==> src/rtl/spi_plock_cfg_seq.sv <==
// spi_plock_cfg_seq: replays a table of timed register writes and SPI pulses into a register bank
module spi_plock_cfg_seq #(
  parameter int NREG = 16,
  parameter int REGW = 16,
  parameter int DEPTH = 32,
  parameter int WAITW = 16,
  parameter int PULSEW = 8,
  localparam int IW = $clog2(NREG),
  localparam int AW = $clog2(DEPTH),
  localparam int EW = 2 + IW + REGW + WAITW
) (
  input  logic                 CLK,
  input  logic                 RST,
  input  logic                 CFG_WE,
  input  logic [AW-1:0]        CFG_WADDR,
  input  logic [EW-1:0]        CFG_WDATA,
  input  logic                 START,
  input  logic                 ABORT,
  input  logic                 LOOP_EN,
  input  logic [AW-1:0]        LOOP_IDX,
  input  logic [PULSEW-1:0]    PULSE_LEN,
  output logic [NREG*REGW-1:0] REG_OUT,
  output logic                 SPI_NARST,
  output logic                 SPI_CONFIG,
  output logic                 BUSY,
  output logic                 DONE,
  output logic [AW-1:0]        CUR_IDX,
  output logic                 WR_COLL
);
  typedef enum logic [2:0] {S_IDLE, S_FETCH, S_EXEC, S_PULSE, S_WAIT} state_t;
  state_t st;
  logic [EW-1:0] tbl [DEPTH];
  logic [EW-1:0] ent;
  logic [PULSEW-1:0] pcnt, plen;
  logic [WAITW-1:0] wcnt, wt;
  logic [1:0] op;
  logic [IW-1:0] idx;
  logic [REGW-1:0] val;
  logic is_end, step_done, adv, fin;
  always_comb begin
    op = ent[EW-1 -: 2];
    idx = ent[WAITW+REGW +: IW];
    val = ent[WAITW +: REGW];
    wt = ent[WAITW-1:0];
    plen = PULSE_LEN == '0 ? PULSEW'(1) : PULSE_LEN;
    is_end = st == S_EXEC && op == 2'd3;
    step_done = (st == S_EXEC && op == 2'd0 && wt == '0) ||
                (st == S_PULSE && pcnt == PULSEW'(1) && wt == '0) ||
                (st == S_WAIT && wcnt == WAITW'(1));
    adv = step_done || is_end;
    // the last table slot behaves as END once its own step completes
    fin = is_end || (step_done && CUR_IDX == AW'(DEPTH - 1));
  end
  always_ff @(posedge CLK)
    if (CFG_WE && !BUSY) tbl[CFG_WADDR] <= CFG_WDATA;
  always_ff @(posedge CLK) begin
    if (RST) begin
      st <= S_IDLE;
      ent <= '0;
      pcnt <= '0;
      wcnt <= '0;
      REG_OUT <= '0;
      SPI_NARST <= 1'b1;
      SPI_CONFIG <= 1'b0;
      BUSY <= 1'b0;
      DONE <= 1'b0;
      CUR_IDX <= '0;
      WR_COLL <= 1'b0;
    end else begin
      if (CFG_WE && BUSY) WR_COLL <= 1'b1;
      if (ABORT) begin
        st <= S_IDLE;
        SPI_NARST <= 1'b1;
        SPI_CONFIG <= 1'b0;
        BUSY <= 1'b0;
        CUR_IDX <= '0;
      end else begin
        case (st)
          S_IDLE: if (START) begin
            st <= S_FETCH;
            BUSY <= 1'b1;
            DONE <= 1'b0;
            CUR_IDX <= '0;
          end
          S_FETCH: begin
            ent <= tbl[CUR_IDX];
            st <= S_EXEC;
          end
          S_EXEC: if (op == 2'd1 || op == 2'd2) begin
            SPI_NARST <= op != 2'd1;
            SPI_CONFIG <= op == 2'd2;
            pcnt <= plen;
            st <= S_PULSE;
          end else if (op == 2'd0) begin
            wcnt <= wt;
            st <= S_WAIT;
          end
          S_PULSE: if (pcnt == PULSEW'(1)) begin
            SPI_NARST <= 1'b1;
            SPI_CONFIG <= 1'b0;
            wcnt <= wt;
            st <= S_WAIT;
          end else pcnt <= pcnt - 1'b1;
          S_WAIT: wcnt <= wcnt - 1'b1;
          default: st <= S_IDLE;
        endcase
        // an out-of-range IDX matches no register, so the write is dropped
        for (int k = 0; k < NREG; k++)
          if (st == S_EXEC && op == 2'd0 && idx == IW'(k)) REG_OUT[k*REGW +: REGW] <= val;
        if (adv) begin
          st <= (fin && !LOOP_EN) ? S_IDLE : S_FETCH;
          CUR_IDX <= !fin ? CUR_IDX + 1'b1 : LOOP_EN ? LOOP_IDX : '0;
          if (fin && !LOOP_EN) begin
            BUSY <= 1'b0;
            DONE <= 1'b1;
          end
        end
      end
    end
  end
endmodule

==> config.mk <==
export PLATFORM = asap7
export DESIGN_NAME = spi_plock_cfg_seq
export DESIGN_NICKNAME = d
export VERILOG_FILES = /design/src/rtl/spi_plock_cfg_seq.sv
export SDC_FILE = /design/constraint.sdc
export NUM_CORES = 2
export LEC_CHECK = 0
export BUFFER_PORTS_ARGS = -buffer_cell BUFx2_ASAP7_75t_R
export CAP_MARGIN = 20
export CORE_ASPECT_RATIO = 1.75
export CORE_MARGIN = 1
export CORE_UTILIZATION = 23
export CORNER = BC
export DETAILED_ROUTE_END_ITERATION = 8
export MAX_ROUTING_LAYER = M5
export PLACE_DENSITY = 0.41
export SYNTH_ARGS = -nofsm -noshare
export SYNTH_HDL_FRONTEND = slang
export SYNTH_SLANG_ARGS = --single-unit
==> constraint.sdc <==
# times in ps, capacitances in fF
create_clock -name CLK -period 330 [get_ports CLK]
set_input_delay 16.5 -clock CLK [delete_from_list [all_inputs] [get_ports CLK]]
set_output_delay 16.5 -clock CLK [all_outputs]
set_load 2 [all_outputs]
## Word-level counts from Yosys, hierarchy flattened

Memory sizes are Yosys's and may differ from the RTL's. A register that Yosys moved wholly into a read port is not among the register bits.
Index checks and enable logic that the tools add are counted.

- Mux-type cells: 36
- Eq/ne operators: 35
- Add/sub/neg operators: 3
- Bitwise gates (word level): 1
- Reduce and logical (&&, ||, !) cells: 65

Operators by type and width:

| kind | number |
|---|---|
| $mux 16 | 3 |
| $pmux 16 s3 | 1 |
| $reduce_and 2->1 | 18 |
| $eq 4x4->1 const B | 8 |
| $logic_and 1x1->1 | 26 |
| $mux 5 | 5 |
| $mux 8 | 3 |
| $eq 16x1->1 const B | 1 |
| $eq 4x3->1 const B | 4 |
| $logic_not 16->1 | 1 |
| $pmux 8 s2 | 1 |
| $sub 16x1->16 const B | 1 |
| $mux 1 | 15 |
| $mux 3 | 5 |
| $pmux 3 s5 | 1 |
| $eq 4x2->1 const B | 2 |
| $eq 8x1->1 const B | 1 |
| $logic_not 8->1 | 1 |
| $ne 2x2->1 const B | 4 |
| $reduce_and 4->1 | 2 |
| $sub 8x1->8 const B | 1 |
| $eq 3x2->1 const B | 2 |
| $ne 2x1->1 const B | 3 |
| $reduce_bool 2->1 | 3 |
| other kinds (21) | 28 |

- Flip-flop bits (word level): 293
- Logic and storage cells: 166
- Memories: 1
- Output and inout bits: 266
- RAM bits: 1,216
- Input port bits: 62

Memory list:

| name | words | width | read ports | clocked after memory_dff | wr ports | line | text |
|---|---|---|---|---|---|---|---|
| tbl | 32 | 38 | 1 | 1 | 1 | 32 | `logic [EW-1:0] tbl [DEPTH];` |

## Depth between registers and ports, before layout

- Depth after elaboration: 10
- Depth in mapped cells: 9
- Depth with buffers taken out: 6

## Least setup slack after synthesis

Ideal clock, no wire load.

- Path kind: register to register
- Start point: register pcnt[4]
- End point: register wcnt[0]
- Buffers on the path: 1
- Clock period less this slack: 217.6 ps
- Path slack: 112.4 ps
- Setup time: 15.1 ps
- Data arrival time: 202.5 ps
- Cell stages (with the launch flop): 8
- Data required time: 314.9 ps
- Cell sequence: DFFHQNx1 -> AND4x1 -> AND5x2 -> OR2x2 -> AND3x1 -> BUFx6f -> AND3x1 -> OA21x2

- Longest elaborated chain between the ends: 3

Ends and longest elaborated chain:

| element | line | text |
|---|---|---|
| from (decl) | 34 | `logic [PULSEW-1:0] pcnt, plen;` |
| from (signal assigned) | 92 | `pcnt <= plen;` |
| from (signal assigned) | 103 | `end else pcnt <= pcnt - 1'b1;` |
| $eq 8x1->1 | 98 | `S_PULSE: if (pcnt == PULSEW'(1)) begin` |
| $ne 2x1->1 (no source line) | - |  |
| $reduce_and 5->1 (no source line) | - |  |
| to (signal assigned) | 95 | `wcnt <= wt;` |
| to (signal assigned) | 101 | `wcnt <= wt;` |
| to (signal assigned) | 104 | `S_WAIT: wcnt <= wcnt - 1'b1;` |
| to (decl) | 35 | `logic [WAITW-1:0] wcnt, wt;` |

No other way between the ends.
A chain may end at the register's enable or synchronous reset.

==> impl_metrics.py <==
metrics = {
    "drt": {
        "routed_via_density": 7.89,
        "drtAntennaViolNets": 0,
        "wl_m2_um": 13100,
        "drc": 0,
        "wl_per_cell_um": 3.66,
        "vias": 70900,
        "drtIter0Drc": 1466,
        "drtPass1Iterations": 6,
        "m3WireLength_um": 17100,
        "route.m4.wl_um": 2140,
        "wirelength_um": 32900,
    },
    "final_layout": {
        "drive_above_1_share_pct": 27.1,
        "area_growth_pct": 9.77,
        "fin_nets": 8185,
        "design_area_um2": 1090,
        "n_antenna_cell": 0,
    },
    "logic_synthesis": {
        "synthCells": 7723,
        "yosysMostFrequentCell": "AO21x1",
        "asyncSetResetFlopFracSynth_pct": 0,
        "syn-num-nets": 7785,
        "synth_common_cells": "AO21x1 (1881), DFFHQNx1 (1547), NOR2x1 (1244), BUFx2 (620), INVx1 (478)",
        "netlist-cell-type-count": 45,
        "netlist_area_um2": 997,
        "synth_top_area_share_pct": 45.2,
        "ys.flop_type": "DFFHQNx1",
        "yosysWarnings": 1,
        "yosysSeqAreaShare_pct": 45.2,
        "avgSynthCellArea_um2": 0.129,
        "synthTopCellsByArea": "DFFHQNx1 (45%), AO21x1 (17%), NOR2x1 (11%)",
        "yosysTopAreaCell": "DFFHQNx1",
        "ys_seq_elements": 1547,
    },
    "timing": {
        "fin_ws_ps": 16.5,
        "setup_tns_ps": 0,
        "period_share_pct": 95.0,
        "tightest_slew_ps": 193,
        "hold_viol": 0,
        "rsz0062_at_grt": "false",
        "timing.fmax_mhz": 3190,
        "post-route-min-period_ps": 314,
        "final_max_slew_viol_count": 0,
        "setup_viol_count_final": 0,
        "slew_headroom_pct": 39.8,
        "finClkSkew_ps": 16.2,
    },
    "grt": {
        "grt_pass1_wl_um": 45000,
        "grt_start_max_net_pins": 64,
        "first_global_vias": 61600,
        "grtUsageTotal_pct": 10.7,
        "overflow": 0,
    },
    "clock_tree": {
        "cts_root_buffer": "BUFx24",
        "cts_buffers": 75,
        "cts.sinks": 1547,
        "clk_latency_ps": 101,
        "clk_path_buf_depth": 3,
        "cts_tree": "done",
        "cts_setup_buffers": 0,
        "clk_pin_slew_ps": 16,
        "cts.htree.levels": 3,
    },
    "place": {
        "place_area_um2": 1020,
        "preCtsSetupSlack_ps": 36.7,
        "place.gp.congestion": 0.613,
        "port_buffers": 327,
        "hpwl_um": 21900,
    },
    "pwr": {
        "p_leak_nw": 713,
        "power_density_nw_per_um2": 19600,
        "cellInternalPower_w": 0.0160,
        "clockPowerShare_pct": 29.6,
        "p_switching_w": 0.00538,
        "switching_share_pct": 25.1,
        "pwr-share-comb_pct": 21.0,
        "total_power_w": 0.0214,
        "seq_power_share_pct": 49.4,
        "peakVddDrop_uv": 6120,
    },
    "die": {
        "core_area_um2": 4320,
        "fp.dieW_um": 51.8,
        "ios": 328,
        "initial_core_util_pct": 23.1,
        "fp.dieH_um": 89.1,
        "rows": 322,
        "fp.dieArea_um2": 4610,
    },
    "setup_path": {
        "cp.arrival_ps": 393,
        "cp_max_fo": 36,
        "crit_path_end_kind": "flip-flop",
        "start_kind": "flip-flop",
        "worstPathRequired_ps": 410,
        "path_class": "reg -> reg",
        "cp_cell_sequence": "INVx11 -> BUFx6f -> BUFx3 -> AO21x1 -> AO222x2 -> AOI211x1 -> OR3x1 -> AO32x1",
        "cpMaxStageDelayCell": "DFFHQNx3",
        "slowest_delay_ps": 68,
    },
    "min_path": {
        "hp-class": "in -> reg",
    },
    "status": {
        "status": "finished clean",
    },
    "job": {
        "cap_violations": 0,
    },
}
[worst max-delay path, delay by kind of cell, from the launching register on]
family                 cells  cell delay (ps)
AOI/OAI and AO/OA          4               81
buffers and inverters      3               84
DFF                        1               68
and+or+nand+nor            1               15
[kinds of logic (layout without fill, tap and decap cells)]
family | after synthesis | after routing | share of synthesized area (%)
flops | 1547 | 1547 | 45.2
simple gates | 2244 | 2244 | 19.9
compound gates | 2718 | 2718 | 26.9
xor+xnor | 2 | 2 | 0.0322
buf+inv | 1212 | 1668 | 7.92
[power groups by stage]
stage / registers, W / clock network (W) / logic, W
5_1_grt: 0.0107 / 0.00661 / 0.00472
4_1_cts: 0.0106 / 0.00644 / 0.00451
3_3_place_gp: 0.0108 / 0 / 0.00433
6_report: 0.0106 / 0.00634 / 0.00450
2_1_floorplan: 0.0107 / 0 / 0.00401
3_5_place_dp: 0.0108 / 0 / 0.00433
[sequential cells by signal, summed over array words and instances (netlist names)]
signal and cells:
tbl 1216, REG_OUT 256, ent 38, wcnt 16
pcnt 8, CUR_IDX 5, st 3, BUSY 1
DONE 1, SPI_CONFIG 1, SPI_NARST 1, WR_COLL 1
[per-layer routing]
layer | GRT usage, % | part of all wire [%]
M2 | 18.4 | 40
M3 | 18.4 | 52
M4 | 1.55 | 6.5
M5 | 1.18 | 1.8
M6 | - | 0
M7 | - | 0
[path summary, 6_finish.rpt]
kind / cells past startpoint / start / slack [ps] / endpoint
worst max-delay path: 8 / CUR_IDX[0] / 16 / ent[33]
worst min-delay path: 9 / LOOP_EN / 27 / DONE
worst max register to register: 8 / CUR_IDX[0] / 16 / ent[33]
worst min register to register: 1 / wcnt[6] / 45 / wcnt[6]
[area by class of cell]
type	count	area (um^2)
Fill cell	18500	3230
Inverter	482	21.4
Clock inverter	13	1.88
Multi-Input combinational cell	4964	468
Sequential cell	1547	451
Clock buffer	120	41.0
Tap cell	806	23.5
Timing Repair Buffer	1053	87.7
[cell usage in the layout (no fill, tap or decap), drive strengths merged, types with 13 or more instances in the layout]
cell type,n
AND2,471
AND3,34
AND4,17
AO21,1882
AO22,172
AO221,46
AO32,25
AOI21,45
AOI211,13
BUF,1173
DFFHQN,1547
INV,492
NAND2,208
NOR2,1245
OA21,16
OA211,445
OAI21,46
OR2,42
OR3,185
OR4,26
[per-stage QoR]
step / hold slack, ps / std cells / util [%]
floorplan: 20.1 / 7723 / -
global placement: 43.8 / 8445 / 23.6
CTS: 0.0164 / 8985 / 25.3
detailed placement: 43.7 / 8445 / 23.6
finish: 26.9 / 8985 / 25.3
global route: 16.3 / 8985 / 25.3
[repair_timing]
action | in CTS | in global routing
hold buffers | 407 | 0
endpoints found under the hold margin | 1314 | 0
endpoints found under the setup margin | 1 | 0
resized for setup | 1 | 0
(Power assumes the default switching activity.)
